`config.mk`:
```
export PLATFORM = ihp-sg13g2
export DESIGN_NAME = crypt_frame_ctrl
export DESIGN_NICKNAME = d
export VERILOG_FILES = /design/src/rtl/crypt_pkg.sv /design/src/rtl/crypt_sync_fifo.sv /design/src/rtl/crypt_frame_ctrl.sv
export SDC_FILE = /design/constraint.sdc
export NUM_CORES = 1
export LEC_CHECK = 0
export BUFFER_PORTS_ARGS = -buffer_cell sg13g2_buf_2
export CORE_ASPECT_RATIO = 1.4
export CORE_MARGIN = 20
export CORE_UTILIZATION = 44
export DETAILED_ROUTE_END_ITERATION = 10
export MAX_ROUTING_LAYER = Metal4
export RECOVER_POWER = 100
export SLEW_MARGIN = 20
export SYNTH_ARGS = -nofsm -noshare
export SYNTH_HDL_FRONTEND = slang
export SYNTH_SLANG_ARGS = --single-unit
```
`constraint.sdc`:
```
create_clock -name clk -period 4 [get_ports clk]
set_clock_uncertainty 0.15 [all_clocks]
set_input_delay 1 -clock clk [delete_from_list [all_inputs] [get_ports clk]]
set_output_delay 1 -clock clk [all_outputs]
set_load 0.02 [all_outputs]
```
`src/rtl/crypt_pkg.sv`:
```
// -----------------------------------------------------------------------------
// crypt_pkg
// Shared types and constants for the frame-level crypt controller.
//   state_t   : controller FSM states
//   CFG_*     : configuration register addresses
//   cfg_t     : key / rotation / mode configuration bundle
//   cfg_apply : applies one config write to a cfg_t
// -----------------------------------------------------------------------------
package crypt_pkg;

    typedef enum logic [1:0] {
        GATHER     = 2'd0,
        WAIT_SPACE = 2'd1,
        BURST      = 2'd2,
        DRAIN      = 2'd3
    } state_t;

    localparam logic [1:0] CFG_K1   = 2'd0;
    localparam logic [1:0] CFG_K2   = 2'd1;
    localparam logic [1:0] CFG_K3   = 2'd2;
    localparam logic [1:0] CFG_CTRL = 2'd3;

    typedef struct packed {
        logic [7:0] k1;
        logic [7:0] k2;
        logic [7:0] k3;
        logic       mode;
        logic [2:0] rot_freq;
    } cfg_t;

    // Mode defaults to crypt (1); keys and rotation default to zero.
    localparam cfg_t CFG_RESET = '{k1: 8'h00, k2: 8'h00, k3: 8'h00,
                                   mode: 1'b1, rot_freq: 3'd0};

    function automatic cfg_t cfg_apply(cfg_t cur, logic [1:0] addr, logic [7:0] wdata);
        cfg_t nxt;
        nxt = cur;
        case (addr)
            CFG_K1:  nxt.k1 = wdata;
            CFG_K2:  nxt.k2 = wdata;
            CFG_K3:  nxt.k3 = wdata;
            default: begin
                nxt.mode     = wdata[3];
                nxt.rot_freq = wdata[2:0];
            end
        endcase
        return nxt;
    endfunction

endpackage

```
`src/rtl/crypt_sync_fifo.sv`:
```
// -----------------------------------------------------------------------------
// crypt_sync_fifo
// Synchronous first-word-fall-through FIFO with occupancy count.
// Ports:
//   clk, rst        : clock, asynchronous active-low reset
//   wr_en, wr_data  : push
//   rd_en, rd_data  : pop; rd_data shows the head entry combinationally
//   count           : current occupancy (0..DEPTH)
// A push and a pop in the same cycle are both performed, including when full.
// DEPTH must be a power of two so the pointers wrap naturally.
// -----------------------------------------------------------------------------
module crypt_sync_fifo #(
    parameter int WIDTH = 8,
    parameter int DEPTH = 16
) (
    input  logic                     clk,
    input  logic                     rst,
    input  logic                     wr_en,
    input  logic [WIDTH-1:0]         wr_data,
    input  logic                     rd_en,
    output logic [WIDTH-1:0]         rd_data,
    output logic [$clog2(DEPTH):0]   count
);
    localparam int AW = $clog2(DEPTH);
    localparam int CW = AW + 1;

    logic [WIDTH-1:0] mem_q [DEPTH];
    logic [AW-1:0]    wr_ptr_q, rd_ptr_q;
    logic [CW-1:0]    count_q;
    logic             full, empty, do_wr, do_rd;

    assign full  = (count_q == CW'(DEPTH));
    assign empty = (count_q == '0);
    assign do_rd = rd_en && !empty;
    assign do_wr = wr_en && (!full || do_rd);

    always_ff @(posedge clk or negedge rst) begin
        if (!rst) begin
            wr_ptr_q <= '0;
            rd_ptr_q <= '0;
            count_q  <= '0;
        end else begin
            if (do_wr) wr_ptr_q <= wr_ptr_q + 1'b1;
            if (do_rd) rd_ptr_q <= rd_ptr_q + 1'b1;
            case ({do_wr, do_rd})
                2'b10:   count_q <= count_q + 1'b1;
                2'b01:   count_q <= count_q - 1'b1;
                default: count_q <= count_q;
            endcase
        end
    end

    always_ff @(posedge clk) begin
        if (do_wr) mem_q[wr_ptr_q] <= wr_data;
    end

    assign rd_data = mem_q[rd_ptr_q];
    assign count   = count_q;

    // Callers size their traffic so this never fires; a hit means a lost byte.
    a_no_overflow: assert property (@(posedge clk) disable iff (!rst)
                                    !(wr_en && full && !do_rd));

endmodule

```
`src/rtl/crypt_frame_ctrl.sv`:
```
// -----------------------------------------------------------------------------
// crypt_frame_ctrl
// Frame-level owner of the shared XOR crypt pipe. Buffers one upstream frame,
// replays it to the pipe as one contiguous enable burst (so key rotation is not
// restarted mid-frame), and collects the pipe output into a framed output FIFO.
// Ports:
//   clk, rst                      : clock, asynchronous active-low reset
//   cfg_we/cfg_addr/cfg_wdata     : staging config writes (k1,k2,k3,ctrl)
//   s_valid/s_ready/s_data/s_last : upstream byte stream
//   pipe_en/pipe_din/pipe_k*/
//   pipe_rot_freq/pipe_mode       : drive to the crypt pipe (active config)
//   pipe_valid/pipe_data          : crypt pipe result (1-cycle latency)
//   m_valid/m_ready/m_data/m_last : downstream byte stream
//   frame_cnt/byte_cnt            : statistics, live only with
//                                   CRYPT_FRAME_CTRL_STATS_EN defined
// -----------------------------------------------------------------------------
module crypt_frame_ctrl
    import crypt_pkg::*;
#(
    parameter int FRAME_MAX = 16
) (
    input  logic        clk,
    input  logic        rst,
    input  logic        cfg_we,
    input  logic [1:0]  cfg_addr,
    input  logic [7:0]  cfg_wdata,
    input  logic        s_valid,
    output logic        s_ready,
    input  logic [7:0]  s_data,
    input  logic        s_last,
    output logic        pipe_en,
    output logic [7:0]  pipe_din,
    output logic [7:0]  pipe_k1,
    output logic [7:0]  pipe_k2,
    output logic [7:0]  pipe_k3,
    output logic [2:0]  pipe_rot_freq,
    output logic        pipe_mode,
    input  logic        pipe_valid,
    input  logic [7:0]  pipe_data,
    output logic        m_valid,
    input  logic        m_ready,
    output logic [7:0]  m_data,
    output logic        m_last,
    output logic [15:0] frame_cnt,
    output logic [15:0] byte_cnt
);
    localparam int             LW          = $clog2(FRAME_MAX) + 1;
    localparam logic [LW-1:0]  FRAME_MAX_L = LW'(FRAME_MAX);

    state_t        state_q, state_d;
    logic [LW-1:0] len_q, len_d;
    logic [LW-1:0] pop_cnt_q, pop_cnt_d;
    logic [LW-1:0] push_cnt_q, push_cnt_d;
    cfg_t          stage_q, act_q, act_d;
    logic          byp_valid_q;
    logic [7:0]    byp_data_q;

    logic [LW-1:0] in_count, out_count, out_free;
    logic [7:0]    in_head;
    logic [8:0]    out_head;
    logic          s_accept, in_pop, out_push, out_pop, push_last;
    logic [7:0]    push_data;

    // ---------------- FIFOs ----------------
    crypt_sync_fifo #(.WIDTH(8), .DEPTH(FRAME_MAX)) u_in_fifo (
        .clk     (clk),
        .rst     (rst),
        .wr_en   (s_accept),
        .wr_data (s_data),
        .rd_en   (in_pop),
        .rd_data (in_head),
        .count   (in_count)
    );

    crypt_sync_fifo #(.WIDTH(9), .DEPTH(FRAME_MAX)) u_out_fifo (
        .clk     (clk),
        .rst     (rst),
        .wr_en   (out_push),
        .wr_data ({push_last, push_data}),
        .rd_en   (out_pop),
        .rd_data (out_head),
        .count   (out_count)
    );

    assign s_ready  = (state_q == GATHER) && (in_count < FRAME_MAX_L);
    assign s_accept = s_valid && s_ready;
    assign out_free = FRAME_MAX_L - out_count;

    // ---------------- FSM ----------------
    always_ff @(posedge clk or negedge rst) begin
        if (!rst) begin
            state_q   <= GATHER;
            len_q     <= '0;
            pop_cnt_q <= '0;
            act_q     <= CFG_RESET;
        end else begin
            state_q   <= state_d;
            len_q     <= len_d;
            pop_cnt_q <= pop_cnt_d;
            act_q     <= act_d;
        end
    end

    always_comb begin
        state_d   = state_q;
        len_d     = len_q;
        pop_cnt_d = pop_cnt_q;
        act_d     = act_q;
        in_pop    = 1'b0;
        pipe_en   = 1'b0;
        pipe_din  = 8'h00;
        case (state_q)
            GATHER: begin
                if (s_accept) begin
                    len_d = len_q + 1'b1;
                    // Close on s_last or when the frame reaches its maximum.
                    if (s_last || (len_q == FRAME_MAX_L - 1'b1)) begin
                        state_d = WAIT_SPACE;
                        // Staging as it stood before this cycle; a write in
                        // this same cycle only reaches staging.
                        act_d   = stage_q;
                    end
                end
            end
            WAIT_SPACE: begin
                // Reserve room for the whole frame so the burst never stalls.
                if (out_free >= len_q) begin
                    state_d   = BURST;
                    pop_cnt_d = '0;
                end
            end
            BURST: begin
                in_pop    = 1'b1;
                pipe_din  = in_head;
                pipe_en   = act_q.mode;
                pop_cnt_d = pop_cnt_q + 1'b1;
                if (pop_cnt_q == len_q - 1'b1) state_d = DRAIN;
            end
            DRAIN: begin
                // len is still needed here: the frame's last push lands now.
                state_d = GATHER;
                len_d   = '0;
            end
            default: state_d = GATHER;
        endcase
    end

    // ---------------- staging config ----------------
    always_ff @(posedge clk or negedge rst) begin
        if (!rst)        stage_q <= CFG_RESET;
        else if (cfg_we) stage_q <= cfg_apply(stage_q, cfg_addr, cfg_wdata);
    end

    assign pipe_k1       = act_q.k1;
    assign pipe_k2       = act_q.k2;
    assign pipe_k3       = act_q.k3;
    assign pipe_rot_freq = act_q.rot_freq;
    assign pipe_mode     = act_q.mode;

    // ---------------- output capture ----------------
    // Bypass delays the popped byte one cycle to line up with the pipe latency.
    always_ff @(posedge clk or negedge rst) begin
        if (!rst) begin
            byp_valid_q <= 1'b0;
            byp_data_q  <= 8'h00;
            push_cnt_q  <= '0;
        end else begin
            byp_valid_q <= (state_q == BURST) && !act_q.mode;
            byp_data_q  <= in_head;
            push_cnt_q  <= push_cnt_d;
        end
    end

    always_comb begin
        out_push   = act_q.mode ? pipe_valid : byp_valid_q;
        push_data  = act_q.mode ? pipe_data  : byp_data_q;
        push_last  = (LW'(push_cnt_q + 1'b1) == len_q);
        push_cnt_d = push_cnt_q;
        if (out_push) push_cnt_d = push_last ? '0 : push_cnt_q + 1'b1;
    end

    // Head bits are gated so the outputs read zero when the FIFO is empty.
    assign m_valid = (out_count != '0);
    assign m_data  = m_valid ? out_head[7:0] : 8'h00;
    assign m_last  = m_valid && out_head[8];
    assign out_pop = m_valid && m_ready;

    // ---------------- statistics ----------------
`ifdef CRYPT_FRAME_CTRL_STATS_EN
    logic [15:0] frame_cnt_q, byte_cnt_q;

    always_ff @(posedge clk or negedge rst) begin
        if (!rst) begin
            frame_cnt_q <= 16'h0000;
            byte_cnt_q  <= 16'h0000;
        end else if (out_pop) begin
            byte_cnt_q <= byte_cnt_q + 16'd1;
            if (m_last) frame_cnt_q <= frame_cnt_q + 16'd1;
        end
    end

    assign frame_cnt = frame_cnt_q;
    assign byte_cnt  = byte_cnt_q;
`else
    assign frame_cnt = 16'h0000;
    assign byte_cnt  = 16'h0000;
`endif

endmodule

```
==> metrics.txt, run 1 <==
# TYPE chip_impl_metric gauge
chip_impl_info{name="post_synth_main_area_contributors",value="sg13g2_dfrbpq_1, sg13g2_mux2_1, sg13g2_mux4_1"} 1
chip_impl_metric{name="power_report.internal_total",unit="mW"} 11.3
chip_impl_metric{name="synth_area",unit="sq um"} 32800
chip_impl_info{name="netlist_top_cells_count",value="sg13g2_dfrbpq_1, sg13g2_mux2_1, sg13g2_buf_1"} 1
chip_impl_metric{name="remaining_drc_errors",unit=""} 0
chip_impl_metric{name="crit_path_max_incr_delay",unit="ns"} 0.32
chip_impl_metric{name="overall_overflow_remaining_after_global_route",unit=""} 0
chip_impl_metric{name="max-clock-path-buffers",unit=""} 3
chip_impl_metric{name="power.switching_fraction",unit="%"} 22.2
chip_impl_metric{name="routabilityCongestion",unit=""} 0.629
chip_impl_metric{name="ir_drop",unit="V"} 0.00503
chip_impl_info{name="rsz_0062_raised_after_global_routing",value="no"} 1
chip_impl_metric{name="tritoncts.num_buffers",unit=""} 57
chip_impl_metric{name="core_region_area",unit="sq um"} 73200
chip_impl_metric{name="largest_net_degree_at_the_start_of_global_routing",unit=""} 9
chip_impl_metric{name="die_height",unit="um"} 363
chip_impl_metric{name="regArea",unit="sq um"} 18600
chip_impl_metric{name="crit_arrival",unit="ns"} 1.89
chip_impl_metric{name="initial_antenna_violation_count",unit=""} 0
chip_impl_metric{name="worst_skew_pair.late_latency",unit="ns"} 0.28
chip_impl_metric{name="hpwlAfterDp",unit="um"} 41100
chip_impl_metric{name="max_freq",unit="MHz"} 328
chip_impl_info{name="synth-main-ff-cell",value="sg13g2_dfrbpq_1"} 1
chip_impl_metric{name="sequentialPowerShare",unit="%"} 52.6
chip_impl_metric{name="synth_cell_type_count",unit=""} 38
chip_impl_metric{name="post-synth-top-area-fraction",unit="%"} 56.8
chip_impl_metric{name="track_usage",unit="%"} 10.1
chip_impl_metric{name="p_leak",unit="nW"} 2480
chip_impl_metric{name="multi_input_comb_area",unit="sq um"} 12300
chip_impl_metric{name="slew_viol_final",unit=""} 0
chip_impl_metric{name="netsw",unit="mW"} 3.23
chip_impl_metric{name="die-width",unit="um"} 271
chip_impl_info{name="startpoint_type",value="flop"} 1
chip_impl_info{name="crit_path_cell_trace",value="buf_1, buf_1, mux4_1, mux4_1, and2_1, buf_1"} 1
chip_impl_metric{name="cp.required",unit="ns"} 2.85
chip_impl_metric{name="netlist_instances",unit=""} 1293
chip_impl_info{name="min_path_type",value="flop to flop"} 1
chip_impl_metric{name="final_critical_path_setup_slack",unit="ns"} 0.955
chip_impl_metric{name="p_total",unit="mW"} 14.5
chip_impl_metric{name="area.growth.synth_to_final",unit="%"} 13.8
chip_impl_metric{name="ys_ff_latch",unit=""} 380
chip_impl_metric{name="critical_path_peak_fanout",unit=""} 8
chip_impl_metric{name="numPortBuffers",unit=""} 80
chip_impl_metric{name="num_vias",unit=""} 10300
chip_impl_info{name="clock_tree_from_tritoncts",value="done"} 1
chip_impl_metric{name="global_route_wire_length_before_repair",unit="um"} 84000
chip_impl_info{name="setup.worst_path.class",value="flop to output pin"} 1
chip_impl_metric{name="io_pins",unit=""} 113
chip_impl_metric{name="dp_slack",unit="ns"} 1.18
chip_impl_metric{name="initial_core_utilization",unit="%"} 44.8
chip_impl_metric{name="total_power_density_per_cell_area",unit="nW/um^2"} 390
chip_impl_metric{name="drive_gt1_share",unit="%"} 5.16
chip_impl_metric{name="n_fill_cell",unit=""} 3896
chip_impl_metric{name="via_per_inst",unit=""} 6.11
chip_impl_info{name="status",value="finished clean"} 1
chip_impl_metric{name="cts_hold_buffers",unit=""} 0
chip_impl_metric{name="setup_viol_count_final",unit=""} 0
chip_impl_info{name="worst_path_most_repeated_cell",value="sg13g2_buf_1"} 1
chip_impl_metric{name="cts.reportedPaths.clkPinSlew",unit="ns"} 0.02
chip_impl_info{name="clockRootBuffer",value="sg13g2_buf_16"} 1
chip_impl_metric{name="antenna_diode_count",unit=""} 0
chip_impl_metric{name="maxCapViolations",unit=""} 0
chip_impl_metric{name="holdWs",unit="ns"} 0.133
chip_impl_metric{name="design.die.area",unit="sq um"} 98200
chip_impl_metric{name="wl_per_cell",unit="um"} 32.4
chip_impl_metric{name="slew-limit-headroom",unit="%"} 65.2
chip_impl_metric{name="final_net_count",unit=""} 1721
chip_impl_metric{name="syn-mean-instance-area",unit="sq um"} 25.3
chip_impl_metric{name="timing.final.hold_violations",unit=""} 0
chip_impl_metric{name="finalCritPeriodShare",unit="%"} 76.1
chip_impl_metric{name="tightestPinTransition",unit="ns"} 0.873
chip_impl_metric{name="yosysWarnings",unit=""} 1
chip_impl_metric{name="yosysSeqAreaShare",unit="%"} 56.8
chip_impl_metric{name="post-route-min-period",unit="ns"} 3.04
chip_impl_metric{name="power_frac_clock",unit="%"} 21.8
chip_impl_metric{name="ant_nets",unit=""} 0
chip_impl_metric{name="number_of_violations_reported_at_the_end_of_detailed_routing_iteration_0",unit=""} 466
chip_impl_info{name="synth.most_common_cell",value="sg13g2_dfrbpq_1"} 1
chip_impl_metric{name="tns",unit="ns"} 0
chip_impl_info{name="cpMaxStageDelayCell",value="sg13g2_buf_1"} 1
chip_impl_metric{name="first_global_vias",unit=""} 11400
chip_impl_metric{name="cts_max_level",unit=""} 3
chip_impl_metric{name="wl",unit="um"} 54600
chip_impl_metric{name="cts.repair.resized",unit=""} 0
chip_impl_metric{name="placementRows",unit=""} 84
chip_impl_metric{name="post-cts-setup-buffer-count",unit=""} 0
chip_impl_metric{name="detail_route.first_pass.iterations",unit=""} 4
chip_impl_metric{name="clock_sink_count",unit=""} 380
chip_impl_metric{name="combinationalPowerShare",unit="%"} 25.5
chip_impl_metric{name="drv_fanout",unit=""} 0
chip_impl_info{name="netlist.top_cell.by_area",value="sg13g2_dfrbpq_1"} 1
chip_impl_info{name="endpoint_kind",value="output pin"} 1
chip_impl_metric{name="tap_cells",unit=""} 0
[flip-flops by register name, summed over array words and instances, names as in the netlist]
name / flops
u_out_fifo.mem_q: 144
u_in_fifo.mem_q: 128
stage_q: 28
byp_data_q: 8
pipe_k1: 8
pipe_k2: 8
pipe_k3: 8
len_q: 5
pop_cnt_q: 5
push_cnt_q: 5
u_in_fifo.count: 5
u_out_fifo.count: 5
u_in_fifo.rd_ptr_q: 4
u_in_fifo.wr_ptr_q: 4
u_out_fifo.rd_ptr_q: 4
u_out_fifo.wr_ptr_q: 4
pipe_rot_freq: 3
state_q: 2
byp_valid_q: 1
pipe_mode: 1
[metrics by stage]
stage | util, % | area (sq um) | std cells
after floorplan | - | 35000 | 1595
after global placement | 47.6 | 34800 | 1629
after detailed placement | 47.6 | 34800 | 1629
after CTS | 51.2 | 37400 | 1687
after global routing | 51.0 | 37300 | 1687
final | 51.0 | 37300 | 1687
[placed cells by master, fill, tap and decap left out, drive strengths merged, types with 4 or more instances in the layout]
master  count
dfrbpq    380
mux2      332
tiehi     272
buf       260
mux4       85
nand2      41
nor2       36
o21ai      36
tielo      32
xnor2      26
a21oi      25
and2       24
nand3      22
inv        17
nand2b     16
nor2b      12
or2        12
nor3       11
xor2       10
nand4       6
a221oi      6
a22oi       5
or3         5
nor4        4
a21o        4
[power by group through the flow]
stage | registers (mW) | clock network (mW) | logic, mW
2_1_floorplan | 7.48 | 0 | 3.21
3_3_place_gp | 7.69 | 0 | 3.74
3_5_place_dp | 7.71 | 0 | 3.80
4_1_cts | 7.68 | 3.21 | 3.82
5_1_grt | 7.78 | 3.33 | 4.03
6_report | 7.65 | 3.17 | 3.71
[logic make-up (layout without fill, tap and decap cells)]
| kind of cell | Yosys count | in the layout | share of synthesized area [%] |
|---|---|---|---|
| and+or+nand+nor | 197 | 197 | 5.36 |
| AOI/OAI and AO/OA | 76 | 76 | 2.31 |
| muxes | 417 | 417 | 28.3 |
| buffers and inverters | 185 | 277 | 5.64 |
| DFF | 380 | 380 | 56.8 |
| xor gates and xnor gates | 36 | 36 | 1.59 |
| other | 2 | 304 | 0.0443 |
[layer usage]
metal	share of wire (%)	GRT usage (%)	routed length, um
Metal2	57	19.2	31300
Metal3	42	10.9	22800
Metal4	0.82	0.0131	450
Metal5	0	-	0
[final cells by class]
type	count	area share (%)
sequential	380	49.9
multi-input combinational	726	32.9
clock buffer	57	6.93
tie	304	5.92
timing repair buffer	203	4.08
inverter	16	0.234
clock inverter	1	0.0292
[worst paths after layout]
path,depth (start not counted),endpoint,start,slack (ns)
setup / recovery,6,pipe_din[1],u_in_fifo.rd_ptr_q[0],0.96
hold / removal,2,stage_q[3],stage_q[3],0.13
setup reg to reg,8,pipe_k3[0],state_q[0],1.59
hold reg to reg,2,stage_q[3],stage_q[3],0.13
max in group asynchronous,4,pipe_mode,rst,2.03
min in group asynchronous,1,stage_q[4],rst,0.87
[worst max-delay path, delay by kind of cell (launching register included)]
| kind | cells | cell delay (ns) |
|---|---|---|
| DFF | 1 | 0.28 |
| buffers and inverters | 3 | 0.75 |
| muxes | 2 | 0.51 |
| and+or+nand+nor | 1 | 0.09 |
No activity file was read; power rests on OpenSTA's default activity.
==> run 2, diff against run 1 <==
==> constraint.sdc (replaced) <==
create_clock -name clk -period 3 [get_ports clk]
set_clock_uncertainty 0.15 [all_clocks]
set_input_delay 0.75 -clock clk [delete_from_list [all_inputs] [get_ports clk]]
set_output_delay 0.75 -clock clk [all_outputs]
set_load 0.02 [all_outputs]
==> run 2 against run 1 <==
Compared with the run above:
- sequential share of layout area fell by 0.28 points
- register-to-register slack got worse by 0.71 ns
- count of clock-buffer cells in the layout is the same
==> metrics.txt, run 2 (same netlist as run 1, synthesis figures left out) <==
# TYPE chip_impl_metric gauge
chip_impl_metric{name="post-cts-setup-buffer-count",unit=""} 0
chip_impl_metric{name="clock_sink_count",unit=""} 380
chip_impl_metric{name="sequentialPowerShare",unit="%"} 52.6
chip_impl_metric{name="track_usage",unit="%"} 9.92
chip_impl_info{name="leading_cell_types_in_the_layout_fill_and_taps_excluded",value="sg13g2_dfrbpq_1, sg13g2_mux2_1, sg13g2_tiehi"} 1
chip_impl_metric{name="worstSetupPathDepth",unit=""} 6
chip_impl_metric{name="largest_register_ff_count",unit=""} 144
chip_impl_metric{name="setup_viol_count_final",unit=""} 0
chip_impl_metric{name="numPortBuffers",unit=""} 80
chip_impl_metric{name="max_freq",unit="MHz"} 367
chip_impl_metric{name="drv_fanout",unit=""} 0
chip_impl_metric{name="critical_path_peak_fanout",unit=""} 8
chip_impl_metric{name="tns",unit="ns"} 0
chip_impl_metric{name="drive_gt1_share",unit="%"} 5.62
chip_impl_info{name="mostFrequentLayoutCell",value="sg13g2_dfrbpq_1"} 1
chip_impl_info{name="endpoint_kind",value="output pin"} 1
chip_impl_info{name="reg.largest.list",value="u_out_fifo.mem_q x144, u_in_fifo.mem_q x128, stage_q x28"} 1
chip_impl_info{name="status",value="finished clean"} 1
chip_impl_info{name="worstReg2RegEnd",value="u_in_fifo.mem_q[0][3]"} 1
chip_impl_metric{name="core_region_area",unit="sq um"} 73200
chip_impl_metric{name="tritoncts.num_buffers",unit=""} 57
chip_impl_metric{name="first_global_vias",unit=""} 11200
chip_impl_info{name="path_delay_family",value="buffers and inverters"} 1
chip_impl_metric{name="combinationalPowerShare",unit="%"} 25.6
chip_impl_metric{name="final_net_count",unit=""} 1743
chip_impl_metric{name="hpwlAfterDp",unit="um"} 41300
chip_impl_metric{name="initial_antenna_violation_count",unit=""} 0
chip_impl_metric{name="cts_max_level",unit=""} 3
chip_impl_info{name="rsz_0062_raised_after_global_routing",value="no"} 1
chip_impl_metric{name="design.die.area",unit="sq um"} 98200
chip_impl_metric{name="wl_per_cell",unit="um"} 31.6
chip_impl_info{name="startpoint_type",value="flop"} 1
chip_impl_info{name="timing.rr.start",value="state_q[0]"} 1
chip_impl_metric{name="cp.required",unit="ns"} 2.10
chip_impl_metric{name="placementRows",unit=""} 84
chip_impl_metric{name="p_total",unit="mW"} 19.4
chip_impl_info{name="setup.worst_path.class",value="flop to output pin"} 1
chip_impl_metric{name="finalCritPeriodShare",unit="%"} 90.7
chip_impl_metric{name="remaining_drc_errors",unit=""} 0
chip_impl_metric{name="cts.reportedPaths.clkPinSlew",unit="ns"} 0.02
chip_impl_metric{name="die_height",unit="um"} 363
chip_impl_metric{name="power.switching_fraction",unit="%"} 22.2
chip_impl_metric{name="crit_path_max_incr_delay",unit="ns"} 0.35
chip_impl_metric{name="p_leak",unit="nW"} 2480
chip_impl_metric{name="worst_setup_slack_for_register_to_register_paths",unit="ns"} 0.88
chip_impl_info{name="cpMaxStageDelayCell",value="sg13g2_dfrbpq_1"} 1
chip_impl_metric{name="r2r_cells",unit=""} 7
chip_impl_info{name="clock_tree_from_tritoncts",value="done"} 1
chip_impl_info{name="regMostFlops",value="u_out_fifo.mem_q"} 1
chip_impl_metric{name="power_frac_clock",unit="%"} 21.8
chip_impl_metric{name="netsw",unit="mW"} 4.31
chip_impl_metric{name="wl",unit="um"} 53900
chip_impl_metric{name="cp_num_buf_inv",unit=""} 3
chip_impl_metric{name="antenna_diode_count",unit=""} 0
chip_impl_metric{name="largest_net_degree_at_the_start_of_global_routing",unit=""} 9
chip_impl_metric{name="number_of_violations_reported_at_the_end_of_detailed_routing_iteration_0",unit=""} 399
chip_impl_metric{name="worst_skew_pair.late_latency",unit="ns"} 0.28
chip_impl_metric{name="area.growth.synth_to_final",unit="%"} 14.4
chip_impl_metric{name="cts_hold_buffers",unit=""} 0
chip_impl_info{name="setup.worst_path.end",value="pipe_din[5]"} 1
chip_impl_metric{name="slew_viol_final",unit=""} 0
chip_impl_metric{name="num_vias",unit=""} 10200
chip_impl_metric{name="total_power_density_per_cell_area",unit="nW/um^2"} 518
chip_impl_metric{name="initial_core_utilization",unit="%"} 44.8
chip_impl_metric{name="crit_arrival",unit="ns"} 1.82
chip_impl_metric{name="post-route-min-period",unit="ns"} 2.72
chip_impl_metric{name="tap_cells",unit=""} 0
chip_impl_metric{name="detail_route.first_pass.iterations",unit=""} 4
chip_impl_info{name="timing.critical_path.from",value="u_in_fifo.rd_ptr_q[0]"} 1
chip_impl_metric{name="slew-limit-headroom",unit="%"} 78.6
chip_impl_metric{name="power_report.internal_total",unit="mW"} 15.1
chip_impl_metric{name="cts.repair.resized",unit=""} 0
chip_impl_info{name="min_path_type",value="flop to flop"} 1
chip_impl_metric{name="maxCapViolations",unit=""} 0
chip_impl_metric{name="overall_overflow_remaining_after_global_route",unit=""} 0
chip_impl_metric{name="routabilityCongestion",unit=""} 0.625
chip_impl_info{name="clockRootBuffer",value="sg13g2_buf_16"} 1
chip_impl_metric{name="ant_nets",unit=""} 0
chip_impl_metric{name="die-width",unit="um"} 271
chip_impl_metric{name="max-clock-path-buffers",unit=""} 3
chip_impl_info{name="crit_path_cell_trace",value="buf_1, buf_1, mux4_1, mux4_1, and2_1, buf_2"} 1
chip_impl_metric{name="global_route_wire_length_before_repair",unit="um"} 82300
chip_impl_metric{name="tightestPinTransition",unit="ns"} 0.537
chip_impl_metric{name="via_per_inst",unit=""} 5.99
chip_impl_metric{name="timing.final.hold_violations",unit=""} 0
chip_impl_metric{name="ir_drop",unit="V"} 0.00661
chip_impl_metric{name="io_pins",unit=""} 113
[run 2: power by group through the flow]
stage	Combinational, mW	Sequential, mW	Clock, mW
after floorplan	4.28	9.98	0
after global placement	4.99	10.3	0
after detailed placement	5.07	10.3	0
after CTS	5.09	10.2	4.28
after global routing	5.38	10.4	4.46
final	4.97	10.2	4.23
[run 2: worst min-delay path by stage]
stage / startpoint / end / slack (ns) / cells after the start
4_1_cts: stage_q[3] / pipe_mode / 0.13 / 2
2_1_floorplan: u_out_fifo.mem_q[3][8] / u_out_fifo.mem_q[3][8] / 0.11 / 2
3_5_place_dp: stage_q[3] / pipe_mode / 0.13 / 2
3_3_place_gp: stage_q[3] / pipe_mode / 0.12 / 2
5_1_grt: u_out_fifo.mem_q[10][8] / u_out_fifo.mem_q[10][8] / 0.15 / 2
6_report: stage_q[3] / pipe_mode / 0.13 / 2
[run 2: layer usage]
metal / wire [um] / up-vias / GRT usage [%]
Metal5: 0 / - / -
Metal4: 495 / 0 / 0
Metal3: 22600 / 78 / 10.8
Metal2: 30800 / 4660 / 18.7
Metal1: - / 5491 / -
[run 2: final cells by class]
cell class / instances / area [sq um]
clock buffers: 57 / 2590
clock inverters: 1 / 10.9
fillers: 3838 / 35700
inverters: 16 / 87.1
multi-input cells: 726 / 12300
flip-flops and latches: 380 / 18600
tie cells: 304 / 2210
repair buffers: 225 / 1710
[run 2: worst reg2reg max path, delay by kind of cell, from the launching register on]
| kind | cells | stage delay (ns) |
|---|---|---|
| buffers and inverters | 2 | 0.22 |
| and+or+nand+nor | 4 | 1.16 |
| muxes | 1 | 0.24 |
| DFF | 1 | 0.22 |
[run 2: per-stage QoR]
| stage | area, sq um | instances | worst slack (ns) | util, % | hold slack (ns) |
|---|---|---|---|---|---|
| 2_1_floorplan | 35000 | 1595 | 0.957 | - | 0.112 |
| 3_3_place_gp | 35000 | 1651 | 0.587 | 47.9 | 0.123 |
| 3_5_place_dp | 35000 | 1651 | 0.613 | 47.9 | 0.125 |
| 4_1_cts | 37600 | 1709 | 0.322 | 51.4 | 0.131 |
| 5_1_grt | 37500 | 1709 | 0.121 | 51.3 | 0.148 |
| 6_report | 37500 | 1709 | 0.278 | 51.3 | 0.132 |
==> run 3, diff against run 2 <==
--- a/config.mk
+++ b/config.mk
@@ -15,4 +15,5 @@
 export SLEW_MARGIN = 20
 export SYNTH_ARGS = -nofsm -noshare
 export SYNTH_HDL_FRONTEND = slang
+export SYNTH_HIERARCHICAL = 1
 export SYNTH_SLANG_ARGS = --single-unit
==> run 3 against run 2 <==
Compared with the run above:
- highest routed layer unchanged
- largest cell class unchanged
- sequential power grew 5%
- first-iteration DRC count grew 20%
- fmax shrank 1.7%
- hold slack gained 0.011 ns
- largest power group unchanged
- utilization shrank 0.75 points
==> metrics.txt, run 3 <==
# TYPE chip_impl_metric gauge
chip_impl_info{name="leading_cell_types_in_the_layout_fill_and_taps_excluded",value="sg13g2_dfrbpq_1, sg13g2_mux2_1, sg13g2_tiehi"} 1
chip_impl_info{name="hold_end",value="stage_q[3]"} 1
chip_impl_metric{name="synth_cell_type_count",unit=""} 40
chip_impl_metric{name="holdWs",unit="ns"} 0.143
chip_impl_info{name="cpMaxStageDelayCell",value="sg13g2_dfrbpq_1"} 1
chip_impl_info{name="path_delay_family",value="buffers and inverters"} 1
chip_impl_metric{name="num_vias",unit=""} 10700
chip_impl_metric{name="cp.required",unit="ns"} 2.10
chip_impl_metric{name="yosysSeqAreaShare",unit="%"} 56.0
chip_impl_metric{name="power.switching_fraction",unit="%"} 23.3
chip_impl_metric{name="ant_nets",unit=""} 0
chip_impl_metric{name="cp_num_buf_inv",unit=""} 3
chip_impl_metric{name="ys_ff_latch",unit=""} 380
chip_impl_info{name="worst_path_most_repeated_cell",value="sg13g2_buf_1"} 1
chip_impl_metric{name="total_power_density_per_cell_area",unit="nW/um^2"} 535
chip_impl_metric{name="tns",unit="ns"} 0
chip_impl_metric{name="initial_core_utilization",unit="%"} 44.6
chip_impl_metric{name="maxCapViolations",unit=""} 0
chip_impl_metric{name="yosysWarnings",unit=""} 5
chip_impl_metric{name="first_global_vias",unit=""} 11500
chip_impl_metric{name="post-route-min-period",unit="ns"} 2.77
chip_impl_info{name="netlist_top_cells_count",value="sg13g2_dfrbpq_1, sg13g2_mux2_1, sg13g2_buf_1"} 1
chip_impl_info{name="worstReg2RegEnd",value="u_out_fifo/mem_q[5][1]"} 1
chip_impl_info{name="startpoint_type",value="flop"} 1
chip_impl_metric{name="global_route_wire_length_before_repair",unit="um"} 86200
chip_impl_metric{name="cts.repair.resized",unit=""} 0
chip_impl_info{name="synth-main-ff-cell",value="sg13g2_dfrbpq_1"} 1
chip_impl_metric{name="io_pins",unit=""} 113
chip_impl_metric{name="via_per_inst",unit=""} 6.01
chip_impl_metric{name="final_net_count",unit=""} 1810
chip_impl_metric{name="die-width",unit="um"} 272
chip_impl_info{name="status",value="finished clean"} 1
chip_impl_metric{name="area.growth.synth_to_final",unit="%"} 13.2
chip_impl_metric{name="track_usage",unit="%"} 10.4
chip_impl_metric{name="finalCritPeriodShare",unit="%"} 92.3
chip_impl_metric{name="power_report.internal_total",unit="mW"} 15.4
chip_impl_metric{name="max_freq",unit="MHz"} 361
chip_impl_info{name="timing.rr.start",value="u_out_fifo/count[0]"} 1
chip_impl_metric{name="die_height",unit="um"} 365
chip_impl_info{name="crit_path_cell_trace",value="buf_1, buf_4, mux4_1, nor2b_1, a21oi_1, o21ai_1, and2_1, buf_1"} 1
chip_impl_metric{name="worst_skew_pair.late_latency",unit="ns"} 0.28
chip_impl_metric{name="crit_path_max_incr_delay",unit="ns"} 0.28
chip_impl_metric{name="cts_max_level",unit=""} 3
chip_impl_metric{name="hpwlAfterDp",unit="um"} 44700
chip_impl_metric{name="post-place-cells",unit=""} 1718
chip_impl_metric{name="worstSetupPathDepth",unit=""} 8
chip_impl_metric{name="detail_route.first_pass.iterations",unit=""} 5
chip_impl_metric{name="largest_net_degree_at_the_start_of_global_routing",unit=""} 9
chip_impl_metric{name="clock_sink_count",unit=""} 380
chip_impl_metric{name="synth_area",unit="sq um"} 33200
chip_impl_metric{name="ir_drop",unit="V"} 0.00492
chip_impl_metric{name="sequentialPowerShare",unit="%"} 53.0
chip_impl_info{name="post_synth_main_area_contributors",value="sg13g2_dfrbpq_1, sg13g2_mux2_1, sg13g2_mux4_1"} 1
chip_impl_info{name="netlist.top_cell.by_area",value="sg13g2_dfrbpq_1"} 1
chip_impl_info{name="rsz_0062_raised_after_global_routing",value="no"} 1
chip_impl_metric{name="utilization",unit="%"} 50.5
chip_impl_metric{name="tap_cells",unit=""} 0
chip_impl_metric{name="r2r_cells",unit=""} 9
chip_impl_metric{name="netsw",unit="mW"} 4.69
chip_impl_metric{name="drv_fanout",unit=""} 0
chip_impl_metric{name="power_frac_clock",unit="%"} 21.0
chip_impl_metric{name="crit_arrival",unit="ns"} 1.87
chip_impl_metric{name="p_leak",unit="nW"} 2550
chip_impl_metric{name="remaining_drc_errors",unit=""} 0
chip_impl_metric{name="wl_per_cell",unit="um"} 32.4
chip_impl_info{name="synth.most_common_cell",value="sg13g2_dfrbpq_1"} 1
chip_impl_metric{name="instances_no_fill",unit=""} 1776
chip_impl_metric{name="setup_viol_count_final",unit=""} 0
chip_impl_metric{name="cts_hold_buffers",unit=""} 0
chip_impl_metric{name="drive_gt1_share",unit="%"} 5.41
chip_impl_metric{name="cts.reportedPaths.clkPinSlew",unit="ns"} 0.03
chip_impl_metric{name="slew_viol_final",unit=""} 0
chip_impl_metric{name="syn-mean-instance-area",unit="sq um"} 24.4
chip_impl_info{name="hold_path_startpoint",value="stage_q[3]"} 1
chip_impl_metric{name="numPortBuffers",unit=""} 80
chip_impl_info{name="clock_tree_from_tritoncts",value="done"} 1
chip_impl_metric{name="netlist_instances",unit=""} 1360
chip_impl_info{name="setup.worst_path.class",value="flop to output pin"} 1
chip_impl_metric{name="p_total",unit="mW"} 20.1
chip_impl_metric{name="max-clock-path-buffers",unit=""} 3
chip_impl_info{name="endpoint_kind",value="output pin"} 1
chip_impl_metric{name="worst_setup_slack_for_register_to_register_paths",unit="ns"} 0.70
chip_impl_metric{name="largest_register_ff_count",unit=""} 144
chip_impl_metric{name="post-cts-setup-buffer-count",unit=""} 0
chip_impl_info{name="regMostFlops",value="u_out_fifo/mem_q"} 1
chip_impl_info{name="min_path_type",value="flop to flop"} 1
chip_impl_metric{name="min_delay_path_depth",unit=""} 2
chip_impl_metric{name="tightestPinTransition",unit="ns"} 0.887
chip_impl_info{name="timing.critical_path.from",value="u_in_fifo/rd_ptr_q[0]"} 1
chip_impl_metric{name="number_of_violations_reported_at_the_end_of_detailed_routing_iteration_0",unit=""} 477
chip_impl_metric{name="post-synth-top-area-fraction",unit="%"} 56.0
chip_impl_metric{name="routabilityCongestion",unit=""} 0.614
chip_impl_metric{name="placementRows",unit=""} 85
chip_impl_metric{name="slew-limit-headroom",unit="%"} 64.6
chip_impl_metric{name="design.die.area",unit="sq um"} 99400
chip_impl_metric{name="wl",unit="um"} 57600
chip_impl_info{name="clockRootBuffer",value="sg13g2_buf_16"} 1
chip_impl_info{name="reg.largest.list",value="u_out_fifo/mem_q x144, u_in_fifo/mem_q x128, stage_q x28"} 1
chip_impl_metric{name="core_region_area",unit="sq um"} 74500
chip_impl_metric{name="antenna_diode_count",unit=""} 0
chip_impl_metric{name="overall_overflow_remaining_after_global_route",unit=""} 0
chip_impl_metric{name="timing.final.hold_violations",unit=""} 0
chip_impl_metric{name="initial_antenna_violation_count",unit=""} 0
chip_impl_metric{name="combinationalPowerShare",unit="%"} 25.9
chip_impl_metric{name="tritoncts.num_buffers",unit=""} 57
chip_impl_metric{name="critical_path_peak_fanout",unit=""} 8
chip_impl_info{name="mostFrequentLayoutCell",value="sg13g2_dfrbpq_1"} 1
## run 3: worst register-to-register path: stages (launching register included)
cell             delay [ns]
sg13g2_dfrbpq_1        0.23
sg13g2_nor4_1          0.24
sg13g2_and2_1          0.23
sg13g2_nor2b_1         0.15
sg13g2_nor2b_1         0.25
sg13g2_nand2_1         0.17
sg13g2_buf_1           0.17
sg13g2_nand3_1         0.09
sg13g2_buf_1           0.27
sg13g2_mux2_1          0.23
## run 3: logic make-up (layout without fill, tap and decap cells)
| group | Yosys count | count (layout) | share of synthesized area, % |
|---|---|---|---|
| other cells | 3 | 304 | 0.0655 |
| buf+inv | 191 | 306 | 6.44 |
| xor+xnor | 37 | 37 | 1.62 |
| mux | 409 | 409 | 26.2 |
| flops | 380 | 380 | 56.0 |
| compound gates | 107 | 107 | 3.26 |
| simple gates | 233 | 233 | 6.39 |
## run 3: how the worst max path moves through the flow
stage,end,slack (ns)
after floorplan,u_out_fifo/mem_q[3][1],0.96
after global placement,u_out_fifo/mem_q[13][5],0.53
after detailed placement,u_out_fifo/mem_q[13][5],0.48
after CTS,m_last,0.22
after global routing,pipe_din[6],0.06
final,pipe_din[6],0.23
## run 3: power by group through the flow
stage | registers (mW) | logic, mW | clock network [mW]
3_3_place_gp | 10.7 | 5.25 | 0
4_1_cts | 10.7 | 5.35 | 4.28
3_5_place_dp | 10.8 | 5.32 | 0
2_1_floorplan | 10.4 | 4.37 | 0
6_report | 10.7 | 5.22 | 4.23
5_1_grt | 10.9 | 5.65 | 4.45
## run 3: layer usage
layer   share of wire (%)  wire, um  vias up  track usage [%]
Metal4                1.6       933        0           0.0430
Metal5                  0         0        -                -
Metal1                  -         -     5707                -
Metal3                 40     23300      135             11.1
Metal2                 58     33400     4839             20.0
## run 3: layout make-up
| type | instances | area, sq um |
|---|---|---|
| Timing Repair Buffer | 219 | 1650 |
| Clock inverter | 1 | 10.9 |
| Fill cell | 3972 | 36900 |
| Multi-Input combinational cell | 786 | 12400 |
| Clock buffer | 57 | 2590 |
| Inverter | 29 | 158 |
| Tie cell | 304 | 2210 |
| Sequential cell | 380 | 18600 |
## run 3: metrics by stage
step	instance area [sq um]	setup slack, ns
2_1_floorplan	35400	0.958
3_3_place_gp	35200	0.529
3_5_place_dp	35200	0.479
4_1_cts	37800	0.216
5_1_grt	37600	0.0632
6_report	37600	0.232
